$ cat src/rtl/riscv_pkg.sv
// Shared RV64I pipeline definitions: widths, ALUOp classes and the decoded control bundle.
package riscv_pkg;

  localparam int XLEN      = 64;
  localparam int REG_IDX_W = 5;

  typedef enum logic [1:0] {
    ALUOP_LDST   = 2'b00,
    ALUOP_BRANCH = 2'b01,
    ALUOP_RTYPE  = 2'b10,
    ALUOP_RSVD   = 2'b11
  } alu_op_e;

  typedef struct packed {
    logic    reg_write;
    logic    mem_read;
    logic    mem_write;
    logic    mem_to_reg;
    logic    branch;
    logic    alu_src;
    alu_op_e alu_op;
  } ctrl_t;

  // A bubble must never write state, touch memory or redirect the PC.
  localparam ctrl_t CTRL_BUBBLE = '{
    reg_write:  1'b0,
    mem_read:   1'b0,
    mem_write:  1'b0,
    mem_to_reg: 1'b0,
    branch:     1'b0,
    alu_src:    1'b0,
    alu_op:     ALUOP_LDST
  };

endpackage

$ cat src/rtl/hazard_detection_unit.sv
// Combinational load-use hazard detection; freezes PC and IF/ID on a stall or global hold.
module hazard_detection_unit
  import riscv_pkg::*;
(
  input  logic                 ex_valid,
  input  logic                 ex_mem_read,
  input  logic [REG_IDX_W-1:0] ex_rd,
  input  logic                 id_valid,
  input  logic [REG_IDX_W-1:0] id_rs1,
  input  logic [REG_IDX_W-1:0] id_rs2,
  input  logic                 hold,
  output logic                 stall,
  output logic                 pc_write,
  output logic                 if_id_write
);

  // Both sources are compared regardless of whether the instruction reads them.
  always_comb begin
    stall       = 1'b0;
    pc_write    = 1'b1;
    if_id_write = 1'b1;
    if (ex_valid && ex_mem_read && (ex_rd != 5'd0) && id_valid &&
        ((ex_rd == id_rs1) || (ex_rd == id_rs2))) begin
      stall = 1'b1;
    end else begin
      stall = 1'b0;
    end
    pc_write    = ~(stall | hold);
    if_id_write = ~(stall | hold);
  end

endmodule

$ cat src/rtl/id_ex_stage.sv
// ID/EX pipeline register with load-use bubble insertion and branch-flush squash.
// Optional HAZARD_STATS_EN adds free-running StallCount / FlushCount outputs.
module id_ex_stage
  import riscv_pkg::*;
(
  input  logic                 clk,
  input  logic                 reset,
  input  logic                 Hold,
  input  logic                 Flush,
  input  logic                 ID_Valid,
  input  logic [XLEN-1:0]      ID_PC,
  input  logic [REG_IDX_W-1:0] ID_RS1,
  input  logic [REG_IDX_W-1:0] ID_RS2,
  input  logic [REG_IDX_W-1:0] ID_Rd,
  input  logic [XLEN-1:0]      ID_ReadData1,
  input  logic [XLEN-1:0]      ID_ReadData2,
  input  logic [XLEN-1:0]      ID_Imm,
  input  logic [3:0]           ID_Funct4,
  input  logic                 ID_RegWrite,
  input  logic                 ID_MemRead,
  input  logic                 ID_MemWrite,
  input  logic                 ID_MemtoReg,
  input  logic                 ID_Branch,
  input  logic                 ID_ALUSrc,
  input  logic [1:0]           ID_ALUOp,
  output logic                 ID_EX_Valid,
  output logic [XLEN-1:0]      ID_EX_PC,
  output logic [REG_IDX_W-1:0] ID_EX_RS1,
  output logic [REG_IDX_W-1:0] ID_EX_RS2,
  output logic [REG_IDX_W-1:0] ID_EX_Rd,
  output logic [XLEN-1:0]      ID_EX_ReadData1,
  output logic [XLEN-1:0]      ID_EX_ReadData2,
  output logic [XLEN-1:0]      ID_EX_Imm,
  output logic [3:0]           ID_EX_Funct4,
  output logic                 ID_EX_RegWrite,
  output logic                 ID_EX_MemRead,
  output logic                 ID_EX_MemWrite,
  output logic                 ID_EX_MemtoReg,
  output logic                 ID_EX_Branch,
  output logic                 ID_EX_ALUSrc,
  output logic [1:0]           ID_EX_ALUOp,
  output logic                 PCWrite,
  output logic                 IF_ID_Write,
  output logic                 Stall
`ifdef HAZARD_STATS_EN
  ,
  output logic [31:0]          StallCount,
  output logic [31:0]          FlushCount
`endif
);

  logic                 valid_r;
  logic [XLEN-1:0]      pc_r;
  logic [REG_IDX_W-1:0] rs1_r;
  logic [REG_IDX_W-1:0] rs2_r;
  logic [REG_IDX_W-1:0] rd_r;
  logic [XLEN-1:0]      rdata1_r;
  logic [XLEN-1:0]      rdata2_r;
  logic [XLEN-1:0]      imm_r;
  logic [3:0]           funct4_r;
  ctrl_t                ctrl_r;
  ctrl_t                ctrl_in_s;
  logic                 stall_s;
  logic                 bubble_s;

  hazard_detection_unit u_hdu (
    .ex_valid    (valid_r),
    .ex_mem_read (ctrl_r.mem_read),
    .ex_rd       (rd_r),
    .id_valid    (ID_Valid),
    .id_rs1      (ID_RS1),
    .id_rs2      (ID_RS2),
    .hold        (Hold),
    .stall       (stall_s),
    .pc_write    (PCWrite),
    .if_id_write (IF_ID_Write)
  );

  // Incoming control is squashed for an empty ID slot so it behaves like a bubble.
  always_comb begin
    ctrl_in_s = CTRL_BUBBLE;
    bubble_s  = Flush | stall_s;
    if (ID_Valid) begin
      ctrl_in_s.reg_write  = ID_RegWrite;
      ctrl_in_s.mem_read   = ID_MemRead;
      ctrl_in_s.mem_write  = ID_MemWrite;
      ctrl_in_s.mem_to_reg = ID_MemtoReg;
      ctrl_in_s.branch     = ID_Branch;
      ctrl_in_s.alu_src    = ID_ALUSrc;
      ctrl_in_s.alu_op     = alu_op_e'(ID_ALUOp);
    end else begin
      ctrl_in_s = CTRL_BUBBLE;
    end
  end

  // Pipeline register: reset, then hold, then bubble, then capture.
  always_ff @(posedge clk) begin
    if (reset || (!Hold && bubble_s)) begin
      valid_r  <= 1'b0;
      pc_r     <= '0;
      rs1_r    <= '0;
      rs2_r    <= '0;
      rd_r     <= '0;
      rdata1_r <= '0;
      rdata2_r <= '0;
      imm_r    <= '0;
      funct4_r <= 4'd0;
      ctrl_r   <= CTRL_BUBBLE;
    end else if (!Hold) begin
      valid_r  <= ID_Valid;
      pc_r     <= ID_PC;
      rs1_r    <= ID_RS1;
      rs2_r    <= ID_RS2;
      rd_r     <= ID_Rd;
      rdata1_r <= ID_ReadData1;
      rdata2_r <= ID_ReadData2;
      imm_r    <= ID_Imm;
      funct4_r <= ID_Funct4;
      ctrl_r   <= ctrl_in_s;
    end else begin
      valid_r  <= valid_r;
      ctrl_r   <= ctrl_r;
    end
  end

`ifdef HAZARD_STATS_EN
  logic [31:0] stall_count_r;
  logic [31:0] flush_count_r;

  // Flush wins attribution when both causes coincide.
  always_ff @(posedge clk) begin
    if (reset) begin
      stall_count_r <= 32'd0;
      flush_count_r <= 32'd0;
    end else if (!Hold && Flush) begin
      flush_count_r <= flush_count_r + 32'd1;
    end else if (!Hold && stall_s) begin
      stall_count_r <= stall_count_r + 32'd1;
    end else begin
      stall_count_r <= stall_count_r;
    end
  end

  assign StallCount = stall_count_r;
  assign FlushCount = flush_count_r;
`endif

  assign Stall           = stall_s;
  assign ID_EX_Valid     = valid_r;
  assign ID_EX_PC        = pc_r;
  assign ID_EX_RS1       = rs1_r;
  assign ID_EX_RS2       = rs2_r;
  assign ID_EX_Rd        = rd_r;
  assign ID_EX_ReadData1 = rdata1_r;
  assign ID_EX_ReadData2 = rdata2_r;
  assign ID_EX_Imm       = imm_r;
  assign ID_EX_Funct4    = funct4_r;
  assign ID_EX_RegWrite  = ctrl_r.reg_write;
  assign ID_EX_MemRead   = ctrl_r.mem_read;
  assign ID_EX_MemWrite  = ctrl_r.mem_write;
  assign ID_EX_MemtoReg  = ctrl_r.mem_to_reg;
  assign ID_EX_Branch    = ctrl_r.branch;
  assign ID_EX_ALUSrc    = ctrl_r.alu_src;
  assign ID_EX_ALUOp     = ctrl_r.alu_op;

endmodule

$ cat config.mk
export PLATFORM = ihp-sg13g2
export DESIGN_NAME = id_ex_stage
export DESIGN_NICKNAME = d
export VERILOG_FILES = /design/src/rtl/riscv_pkg.sv /design/src/rtl/hazard_detection_unit.sv /design/src/rtl/id_ex_stage.sv
export SDC_FILE = /design/constraint.sdc
export NUM_CORES = 1
export LEC_CHECK = 0
export ABC_AREA = 1
export CORE_MARGIN = 20
export CORE_UTILIZATION = 62
export CTS_CLUSTER_SIZE = 4
export DETAILED_ROUTE_END_ITERATION = 12
export DONT_BUFFER_PORTS = 1
export GPL_TIMING_DRIVEN = 0
export PLACE_DENSITY = 0.82
export SLEW_MARGIN = 30
export SYNTH_ARGS = -nofsm -noshare
export SYNTH_HDL_FRONTEND = slang
export SYNTH_HIERARCHICAL = 1
export SYNTH_SLANG_ARGS = --single-unit
export TNS_END_PERCENT = 5
$ cat constraint.sdc
create_clock -name clk -period 1.3 [get_ports clk]
set_clock_uncertainty 0.05 [all_clocks]
set_input_delay 0.26 -clock clk [delete_from_list [all_inputs] [get_ports clk]]
set_output_delay 0.26 -clock clk [all_outputs]
set_load 0.005 [all_outputs]
==> results.md, run 1 <==
- Status: finished with violations
- Failing checks: fanout limit, setup timing
- Wl on Metal2: 50300 um
- Remaining antenna violation count: 0
- Final max-slew violation count: 0
- Max-fanout violation count: 1
- Max Clock Freq: roughly 600 MHz
- CP Data Arrival Time: 1910 ps
- Post-detail-place hpwl: roughly 53000 um
- Critical path class: flip-flop to flip-flop
- Worst path slowest cell: dfrbpq_2
- Antenna Cells: 0
- Fin Setup TNS: -98950 ps
- Min cycle time layout: 1710 ps
- # clock sinks: 284
- PortBufs: 0
- Max-Cap Viols: 0
- Post-Synthesis Cell Area: between 20000 and 30000 sq um
- Worst IR Drop VDD: between 20 and 30 mV
- Avg Inst Size Synth: 16.5 sq um
- Fillcell total: 593
- Gate Count Post-Synth: 1559
- Hold slack: 12.0 ps
- RSZ-0062 raised after global routing: yes
- Worst min path class: input port to flip-flop
- Final Hold Viols: 0
- Power per cell area: 784 nW/um^2
- DP Cell Count: 1936
- Sw frac: 0.201
- Register share of total power: 0.415
- Finish-stage setup viols: 287
- Initial DRC count: around 2.6k
- WL Metal4: 23300 um
- Final WS setup: -410 ps
- Startpoint types: flip-flop
- First-pass GRT wire length: around 140000 um
- Finished Layout Cells: 2332
- Htree depth: 4
- Die width: around 240 um
- CTS root buf: buf_8
- Yosys cell types: 20
- WL Metal3: 43000 um
- Max clock buf depth: 3
- Row count: 53
- Worst slew margin: 0.856
- Clock transition at the registers of the reported paths: 30 ps
- Vias: 16.7k
- P_sw: between 6 and 7 mW
- Crit path cell chain: nor3_1 -> a21oi_1 -> and2_2 -> inv_2 -> nand2_2 -> nand2_2 -> nand2_2 -> buf_8 -> buf_16 -> buf_16 -> buf_8 -> buf_16 -> nor2_2
- Die Ht: 243 um
- Req. time, crit path: 1500 ps
- DRT Pass-1 Iters: 5
- Share of layout cells above drive strength 1: 0.223
- Die area: 59200 sq um
- Post-synthesis sequential area ratio: 0.542
- Remaining routing DRC violations: 0
- Initial Utilization: 0.631
- Comb pwr share: 0.087
- Max stage delay on crit path: 240 ps
- Worst-skew pair later-pin latency: 390 ps
- Final Routed Wirelength: approximately 120000 um
- Clk pwr share: 0.499
- Num ports: roughly 580
- Post-layout util: 0.956
- Cell-internal power: 24.3 mW
- Largest net degree at the start of global routing: 17
- Final period util: 1.32
- TritonCTS clock tree: done
- Post-DR wirelength/cell: 50.4 um
- Crit Path Max Fanout: 8
- Total congestion overflow: 0
- Yosys reg bits: about 280
- Initial antenna violation count: 0
- Setup WS pre-CTS: -1110 ps
- Gp weighted congestion: 0.625
- Core Region: 40700 sq um
- Vias in the first global route: 15.0k
- Area Overhead vs Synth: 51.6%
- Crit end category: flip-flop
- Synth warn: 4
- Gr usage total: 0.226
- Via-per-instance ratio: 7.15
- Lkg Pwr: 652 nW
- Tapcells: 0
- Nets: roughly 2.6k
- CTS Buf Count: slightly below 90
- Worst Tran Pin Value: 361 ps
kinds of logic (layout without fill, tap and decap cells):
kind of cell	Yosys count	in the layout	share of synthesized area
simple gates	608	608	0.210
flops	284	284	0.542
compound gates	278	278	0.0983
buf+inv	378	868	0.143
other cells	1	284	0.000283
xor+xnor	10	10	0.00566
worst paths after layout:
path                                    startpoint                          endpoint  slack, ps  depth (start not counted)
hold reg to reg   ID_EX_ReadData2[13]$_SDFFE_PP0N_  ID_EX_ReadData2[13]$_SDFFE_PP0N_        350                          4
hold / removal                    ID_ReadData2[43]  ID_EX_ReadData2[43]$_SDFFE_PP0N_         10                          2
setup reg to reg          ID_EX_Rd[4]$_SDFFE_PP0N_         ID_EX_PC[33]$_SDFFE_PP0N_       -410                         13
setup / recovery          ID_EX_Rd[4]$_SDFFE_PP0N_         ID_EX_PC[33]$_SDFFE_PP0N_       -410                         13
worst max-delay path, delay by kind of cell, from the launching register on:
family          cells  cell delay (ps)
compound gates      1              170
buf+inv             6              480
flops               1              240
simple gates        6              620
sequential cells by signal, summed over array words and instances (netlist names):
register / flops
ID_EX_Imm: 64
ID_EX_PC: 64
ID_EX_ReadData1: 64
ID_EX_ReadData2: 64
ID_EX_RS1: 5
ID_EX_RS2: 5
ID_EX_Rd: 5
ID_EX_Funct4: 4
ID_EX_ALUOp: 2
ID_EX_ALUSrc: 1
ID_EX_Branch: 1
ID_EX_MemRead: 1
ID_EX_MemWrite: 1
ID_EX_MemtoReg: 1
ID_EX_RegWrite: 1
ID_EX_Valid: 1
final cells by class:
class / instances / area (sq um) / area share
Buffer: 97 / 2180 / 0.0560
Clock buffer: 97 / 4380 / 0.113
Inverter: 281 / 1540 / 0.0397
Multi-Input combinational cell: 896 / 8080 / 0.208
Sequential cell: 284 / 13900 / 0.358
Tie cell: 284 / 2060 / 0.0530
Timing Repair Buffer: 393 / 6720 / 0.173
placed cells by master, fill, tap and decap left out, drive strengths merged, types with 4 or more instances in the layout:
master	instances
nor2b	8
nor2	297
a21oi	278
dlygate4sd3	279
xor2	4
xnor2	6
buf	308
nand2	300
tiehi	284
inv	281
dfrbpq	284
Yosys cell counts (all sizes together):
library cell | number | area (sq um)
nand2 | 300 | 2190
nor2 | 297 | 3100
dfrbpq | 284 | 13900
inv | 281 | 1540
a21oi | 278 | 2520
buf | 97 | 2120
nor2b | 8 | 72.6
xnor2 | 6 | 87.1
xor2 | 4 | 58.1
and2 | 1 | 9.07
nand3 | 1 | 9.07
nor3 | 1 | 9.07
tiehi | 1 | 7.26
layer usage:
metal,GRT usage,part of all wire,vias up
Metal2,0.573,0.43,8110
Metal3,0.296,0.37,2266
Metal1,-,-,6178
Metal5,0.00142,0.0071,-
Metal4,0.0735,0.20,121
stage by stage:
step                      power, mW  cell area [sq um]
after floorplan                13.6              27700
after global placement         13.9              27700
after detailed placement       14.0              28400
after CTS                      29.2              38700
after global routing           30.7              38900
final                          30.5              38900
power groups by stage:
stage | Combinational (mW) | Sequential, mW | Clock [mW]
6_report | 2.64 | 12.6 | 15.2
5_1_grt | 2.70 | 12.7 | 15.3
4_1_cts | 2.18 | 12.6 | 14.5
3_5_place_dp | 1.34 | 12.7 | 0
3_3_place_gp | 1.21 | 12.6 | 0
2_1_floorplan | 1.06 | 12.5 | 0
repair_timing:
| item | 4_1_cts | 5_1_grt |
|---|---|---|
| hold buffers | 279 | 0 |
| resized for setup | 136 | 11 |
| endpoints found under the setup margin | 287 | 287 |
| pin swaps | 5 | 9 |
| setup buffers | 11 | 9 |
| endpoints found under the hold margin | 279 | 0 |
Power figures use the tool's default switching activity.
==> inputs of run 2 (changes only) <==
--- a/config.mk
+++ b/config.mk
@@ -12,7 +12,8 @@
 export DETAILED_ROUTE_END_ITERATION = 12
 export DONT_BUFFER_PORTS = 1
 export GPL_TIMING_DRIVEN = 0
-export PLACE_DENSITY = 0.82
+export PLACE_DENSITY = 0.87
+export SKIP_CTS_REPAIR_TIMING = 1
 export SLEW_MARGIN = 30
 export SYNTH_ARGS = -nofsm -noshare
 export SYNTH_HDL_FRONTEND = slang
==> results.md, run 2 (synthesis results as in run 1) <==
- Status: finished with violations
- Failing checks: fanout limit, setup timing
- Setup WS pre-CTS: -1170 ps (-53.6 ps)
- Power per cell area: 783 nW/um^2 (-0.10%)
- Tapcells: 0 (unchanged)
- Die width: 243 um (unchanged)
- Capture point of the worst path: ID_EX_Imm[40]$_SDFFE_PP0N_
- Post-layout util: 0.948 (-0.00843)
- Initial antenna violation count: 0 (unchanged)
- DR top layer: Metal5
- WP buf/inv: 7 (+1)
- Final period util: 1.31 (-0.00671)
- Worst-skew pair later-pin latency: 390 ps (about the same)
- Worst Setup SP: ID_EX_Rd[2]$_SDFFE_PP0N_
- WL Metal4: 20000 um (-14%)
- Comb pwr share: 0.083 (-0.004)
- Final Routed Wirelength: 109000 um (-7.5%)
- Total congestion overflow: 0 (unchanged)
- Max clock buf depth: 3 (unchanged)
- Reg2Reg Launch Point: ID_EX_Rd[2]$_SDFFE_PP0N_
- Finished Layout Cells: 2317 (-0.64%)
- Commonest non-fill, non-tap cell in the layout: nand2_1
- Wl on Metal2: 46800 um (-6.9%)
- Core Region: 40700 sq um (unchanged)
- Worst min path class: input port to flip-flop
- # clock sinks: 284 (unchanged)
- Htree depth: 4 (unchanged)
- WL Metal3: 40800 um (-5.1%)
- Vias in the first global route: 11.6k (-23%)
- Worst Tran Pin Value: 379 ps (+17.8 ps)
- Nets: 2598 (-0.57%)
- Final WS setup: -401 ps (+8.72 ps)
- Crit Path Max Fanout: 8 (unchanged)
- R2R cell count: 15 (+2)
- FF-to-FF End: ID_EX_Imm[40]$_SDFFE_PP0N_
- Register share of total power: 0.418 (+0.003)
- Worst slew margin: 0.849 (-0.00709)
- Initial Utilization: 0.631 (unchanged)
- Antenna Cells: 0 (unchanged)
- DRT Pass-1 Iters: 5 (unchanged)
- Max-Cap Viols: 0 (unchanged)
- CTS Buf Count: 88 (unchanged)
- Sw frac: 0.195 (-0.00621)
- TritonCTS clock tree: done
- Finish-stage setup viols: 287 (unchanged)
- Worst IR Drop VDD: 14.9 mV (-48%)
- R2r setup slk: -400 ps (about the same)
- Area Overhead vs Synth: 50.3%
- Startpoint types: flip-flop
- Num ports: 575 (unchanged)
- Row count: 53 (unchanged)
- Clock transition at the registers of the reported paths: 20 ps (about the same)
- Remaining antenna violation count: 0 (unchanged)
- Gr usage total: 0.156 (-0.0699)
- CTS root buf: buf_8
- P_sw: 5.89 mW (-4.0%)
- Gp weighted congestion: 0.641 (+2.5%)
- CP Data Arrival Time: 1910 ps (about the same)
- Max Clock Freq: 588 MHz (+0.51%)
- Post-detail-place hpwl: 53000 um (+0.18%)
- RSZ-0062 raised after global routing: yes
- Final max-slew violation count: 0 (unchanged)
- DP Cell Count: 1936 (unchanged)
- Vias: 16.0k (-4.0%)
- Fillcell total: 612 (+3.2%)
- Total stage count of the critical path: 15 (+2)
- Min cycle time layout: 1700 ps (-8.72 ps)
- Largest net degree at the start of global routing: 17 (unchanged)
- Req. time, crit path: 1510 ps (about the same)
- Crit path cell chain: xor2_1 -> inv_1 -> nand2_2 -> nand2_2 -> and2_2 -> inv_2 -> nand2_2 -> nand2_2 -> nand2_2 -> buf_8 -> buf_16 -> buf_16 -> buf_16 -> buf_16 -> nor2_2
- Via-per-instance ratio: 6.91 (-3.4%)
- Remaining routing DRC violations: 0 (unchanged)
- Share of layout cells above drive strength 1: 0.219 (-0.00331)
- Lkg Pwr: 666 nW (+2.1%)
- Initial DRC count: 2578 (-1.7%)
- Die Ht: 243 um (unchanged)
- Crit path max-delay family: buffers and inverters
- Clk pwr share: 0.499 (about the same)
- First-pass GRT wire length: 101000 um (-29%)
- Most frequent cells in the layout: nand2_1 (294), tiehi (284), dfrbpq_1 (279), inv_1 (279), a21oi_1 (277)
- Max stage delay on crit path: 250 ps (about the same)
- Final Hold Viols: 0 (unchanged)
- PortBufs: 0 (unchanged)
- Crit end category: flip-flop
- Cell mode on critical path: nand2_2
- Die area: 59200 sq um (unchanged)
- Max-fanout violation count: 1 (unchanged)
- Post-DR wirelength/cell: 46.9 um (-6.9%)
- Cell-internal power: 24.3 mW (-0.21%)
- Worst path slowest cell: dfrbpq_2
- Critical path class: flip-flop to flip-flop
## run 2: power groups by stage
stage,Combinational [mW],Sequential [mW],Clock [mW]
floorplan,1.06,12.5,0
global placement,1.20,12.6,0
detailed placement,1.34,12.6,0
CTS,1.40,12.6,14.5
global route,2.58,12.6,15.3
finish,2.51,12.6,15.0
## run 2: stage by stage
step	hold slack [ps]	TNS (ps)	instance area, sq um	total power [mW]
2_1_floorplan	264	0	27700	13.6
3_3_place_gp	321	-58670	27700	13.8
3_5_place_dp	317	-234160	28400	14.0
4_1_cts	-79.1	-249120	32800	28.5
5_1_grt	20.8	-107180	38500	30.5
6_report	31.2	-92530	38500	30.2
## run 2: cell type report
class / instances / area, sq um / share of cell area
Sequential cell: 284 / 13900 / 0.361
Multi-Input combinational cell: 896 / 8080 / 0.210
Timing Repair Buffer: 378 / 6410 / 0.166
Clock buffer: 97 / 4380 / 0.114
Buffer: 97 / 2150 / 0.0557
Tie cell: 284 / 2060 / 0.0535
Inverter: 281 / 1540 / 0.0401
## run 2: worst min path at each step
stage,endpoint,depth (start not counted),start
detailed placement,ID_EX_PC[58]$_SDFFE_PP0N_,4,ID_EX_PC[58]$_SDFFE_PP0N_
global placement,ID_EX_PC[15]$_SDFFE_PP0N_,4,ID_EX_PC[15]$_SDFFE_PP0N_
floorplan,ID_EX_Valid$_SDFFE_PP0N_,2,ID_EX_Valid$_SDFFE_PP0N_
CTS,ID_EX_PC[62]$_SDFFE_PP0N_,2,ID_PC[62]
finish,ID_EX_Imm[24]$_SDFFE_PP0N_,2,ID_Imm[24]
global route,ID_EX_Imm[24]$_SDFFE_PP0N_,2,ID_Imm[24]
## run 2: worst register-to-register path: cells and delay by family (launching register included)
kind | cells | stage delay (ps)
buf+inv | 7 | 590
flops | 1 | 250
xor+xnor | 1 | 180
simple gates | 7 | 500
## run 2: routing by layer
layer   global-route usage  vias to the layer above
Metal3               0.228                     2054
Metal2               0.401                     7712
Metal1                   -                     6144
Metal4              0.0156                       96
Metal5             0.00118                        -
==> inputs of run 3 (changes only) <==
--- a/config.mk
+++ b/config.mk
@@ -7,12 +7,12 @@
 export LEC_CHECK = 0
 export ABC_AREA = 1
 export CORE_MARGIN = 20
-export CORE_UTILIZATION = 62
+export CORE_UTILIZATION = 67
 export CTS_CLUSTER_SIZE = 4
 export DETAILED_ROUTE_END_ITERATION = 12
 export DONT_BUFFER_PORTS = 1
 export GPL_TIMING_DRIVEN = 0
-export PLACE_DENSITY = 0.87
+export PLACE_DENSITY = 0.92
 export SKIP_CTS_REPAIR_TIMING = 1
 export SLEW_MARGIN = 30
 export SYNTH_ARGS = -nofsm -noshare
==> constraint.sdc (replaced) <==
create_clock -name clk -period 2.08 [get_ports clk]
set_clock_uncertainty 0.05 [all_clocks]
set_input_delay 0.416 -clock clk [delete_from_list [all_inputs] [get_ports clk]]
set_output_delay 0.416 -clock clk [all_outputs]
set_load 0.005 [all_outputs]
==> results.md, run 3 (synthesis results as in run 1) <==
- Status: finished with violations
- Failing checks: fanout limit, setup timing
- Htree depth: 4 (unchanged)
- Row count: 51 (-3.8%)
- Worst slew margin: 0.849 (about the same)
- Max stage delay on crit path: 290 ps (+40 ps)
- Finish-stage setup viols: 40 (-86%)
- Max-fanout violation count: 1 (unchanged)
- PortBufs: 0 (unchanged)
- Most frequent cells in the layout: nand2_1 (296), tiehi (284), dfrbpq_1 (281)
- Fillcell total: 962 (+57%)
- Core Region: 37700 sq um (-7.4%)
- Reg2Reg Launch Point: ID_EX_Rd[4]$_SDFFE_PP0N_
- Power per cell area: 552 nW/um^2 (-29%)
- Remaining antenna violation count: 0 (unchanged)
- R2R cell count: 16 (+1)
- Share of layout cells above drive strength 1: 0.238 (+0.0188)
- Tapcells: 0 (unchanged)
- Antenna Cells: 0 (unchanged)
- Die width: 236 um (-3.2%)
- Worst-skew pair later-pin latency: 400 ps (about the same)
- Worst min path class: input port to flip-flop
- DRT Pass-1 Iters: 5 (unchanged)
- Initial DRC count: 1885 (-27%)
- WL Metal3: 34200 um (-16%)
- Max Clock Freq: 467 MHz (-21%)
- Max-Cap Viols: 0 (unchanged)
- Die area: 55500 sq um (-6.3%)
- Worst Tran Pin Value: 379 ps (+0.185 ps)
- PnR Total Power: 18.1 mW (-40%)
- Remaining routing DRC violations: 0 (unchanged)
- Lkg Pwr: 658 nW (-1.2%)
- Max clock buf depth: 3 (unchanged)
- Min-Delay Endpoint: ID_EX_PC[62]$_SDFFE_PP0N_
- WL Metal4: 13300 um (-34%)
- Final Routed Wirelength: 88800 um (-18%)
- Crit path max-delay family: simple AND/OR/NAND/NOR gates
- CTS root buf: buf_8
- Initial antenna violation count: 0 (unchanged)
- WP buf/inv: 6 (-1)
- Vias: 13.6k (-15%)
- Wl on Metal2: 41000 um (-12%)
- Hold_sp: ID_PC[62]
- Total congestion overflow: 0 (unchanged)
- Finished Layout Cells: 2033 (-12%)
- Num ports: 575 (unchanged)
- Multi-input gate area: 8060 sq um (-0.23%)
- Clock transition at the registers of the reported paths: 20 ps (about the same)
- Gp weighted congestion: 0.627 (-2.1%)
- Worst IR Drop VDD: 15.5 mV (+4.3%)
- Crit Path Max Fanout: 8 (unchanged)
- CTS Buf Count: 88 (unchanged)
- Area Overhead vs Synth: 28.0%
- Crit path cell chain: xnor2_1 -> nand2_1 -> nor2_1 -> nand2_1 -> nand2_2 -> and2_1 -> inv_1 -> nand2_1 -> nand2_2 -> nand2_2 -> buf_8 -> buf_16 -> buf_2 -> buf_8 -> buf_2 -> nor2_2
- TritonCTS clock tree: done
- Post-DR wirelength/cell: 43.7 um (-6.8%)
- Min cycle time layout: 2140 ps (+441 ps)
- Crit end category: flip-flop
- # clock sinks: 284 (unchanged)
- FF-to-FF End: ID_EX_PC[8]$_SDFFE_PP0N_
- Worst hold path depth: 2 (unchanged)
- Startpoint types: flip-flop
- Final WS setup: -62.0 ps (+339 ps)
- Final period util: 1.03 (-0.279)
- Setup WS pre-CTS: -459 ps (+709 ps)
- DP Cell Count: 1936 (unchanged)
- Initial Utilization: 0.681 (+0.0505)
- Die Ht: 236 um (-3.2%)
- Critical path class: flip-flop to flip-flop
- Req. time, crit path: 2300 ps (+790 ps)
- Via-per-instance ratio: 6.69 (-3.2%)
- Vias in the first global route: 12.6k (+9.3%)
- Post-detail-place hpwl: 54100 um (+2.1%)
- Final max-slew violation count: 0 (unchanged)
- First-pass GRT wire length: 117000 um (+16%)
- Largest net degree at the start of global routing: 17 (unchanged)
- Final Hold Viols: 0 (unchanged)
- Commonest non-fill, non-tap cell in the layout: nand2_1
- R2r setup slk: -60 ps (+340 ps)
- Nets: 2314 (-11%)
- CP Data Arrival Time: 2360 ps (+450 ps)
- FF+latch area: 13900 sq um (about the same)
- Worst path slowest cell: dfrbpq_1
- Gr usage total: 0.195 (+0.0391)
- Post-layout util: 0.872 (-0.0755)
run 3: cell count changes in the layout (fill, tap and decap cells not counted), moves of 2 or more:
| cell | before | now |
|---|---|---|
| buf_1 | 67 | 73 |
| dfrbpq_2 | 5 | 3 |
| nand2_1 | 294 | 296 |
| dlygate4sd3_1 | 274 | 0 |
| buf_16 | 149 | 119 |
| dfrbpq_1 | 279 | 281 |
| buf_2 | 35 | 50 |
| nand2_2 | 6 | 4 |
run 3: per-layer routing:
layer | track usage | share of wire
Metal2 | 0.496 | 0.46
Metal3 | 0.266 | 0.38
Metal4 | 0.0480 | 0.15
Metal5 | 0.00163 | 0.0041
run 3: worst max-delay path by stage:
stage / from / endpoint / slack [ps] / cells past startpoint
2_1_floorplan: ID_RS2[0] / ID_EX_Rd[0]$_SDFFE_PP0N_ / 670 / 14
3_3_place_gp: ID_RS2[0] / ID_EX_ReadData2[22]$_SDFFE_PP0N_ / 470 / 14
3_5_place_dp: ID_RS2[0] / ID_EX_Imm[37]$_SDFFE_PP0N_ / -460 / 16
4_1_cts: ID_EX_Rd[1]$_SDFFE_PP0N_ / ID_EX_Imm[37]$_SDFFE_PP0N_ / -590 / 16
5_1_grt: ID_EX_Rd[4]$_SDFFE_PP0N_ / ID_EX_PC[8]$_SDFFE_PP0N_ / -120 / 16
6_report: ID_EX_Rd[4]$_SDFFE_PP0N_ / ID_EX_PC[8]$_SDFFE_PP0N_ / -60 / 16
run 3: per-stage QoR:
step                cell area, sq um  hold WS (ps)  TNS (ps)
floorplan                      27700           264         0
global placement               27700           320         0
detailed placement             28400           323    -61080
CTS                            32800          90.5    -78870
global route                   32800          67.9     -5870
finish                         32800           108     -1180
run 3: layout make-up:
class / instances / area share
multi-input combinational: 896 / 0.245
clock buffer: 97 / 0.133
timing repair buffer: 94 / 0.0230
buffer: 97 / 0.0647
sequential: 284 / 0.424
tie: 284 / 0.0628
inverter: 281 / 0.0470
run 3: power by group:
| part | internal, mW | switching, mW | total [mW] |
|---|---|---|---|
| combinational | 0.368 | 0.619 | 0.987 |
| clock | 6.71 | 2.57 | 9.28 |
| sequential | 7.70 | 0.178 | 7.88 |
run 3: worst reg2reg max path, delay by kind of cell, from the launching register on:
kind,cells,stage delay [ps]
AND/OR/NAND/NOR,9,830
buffers and inverters,6,710
flip-flops,1,290
XOR/XNOR,1,150
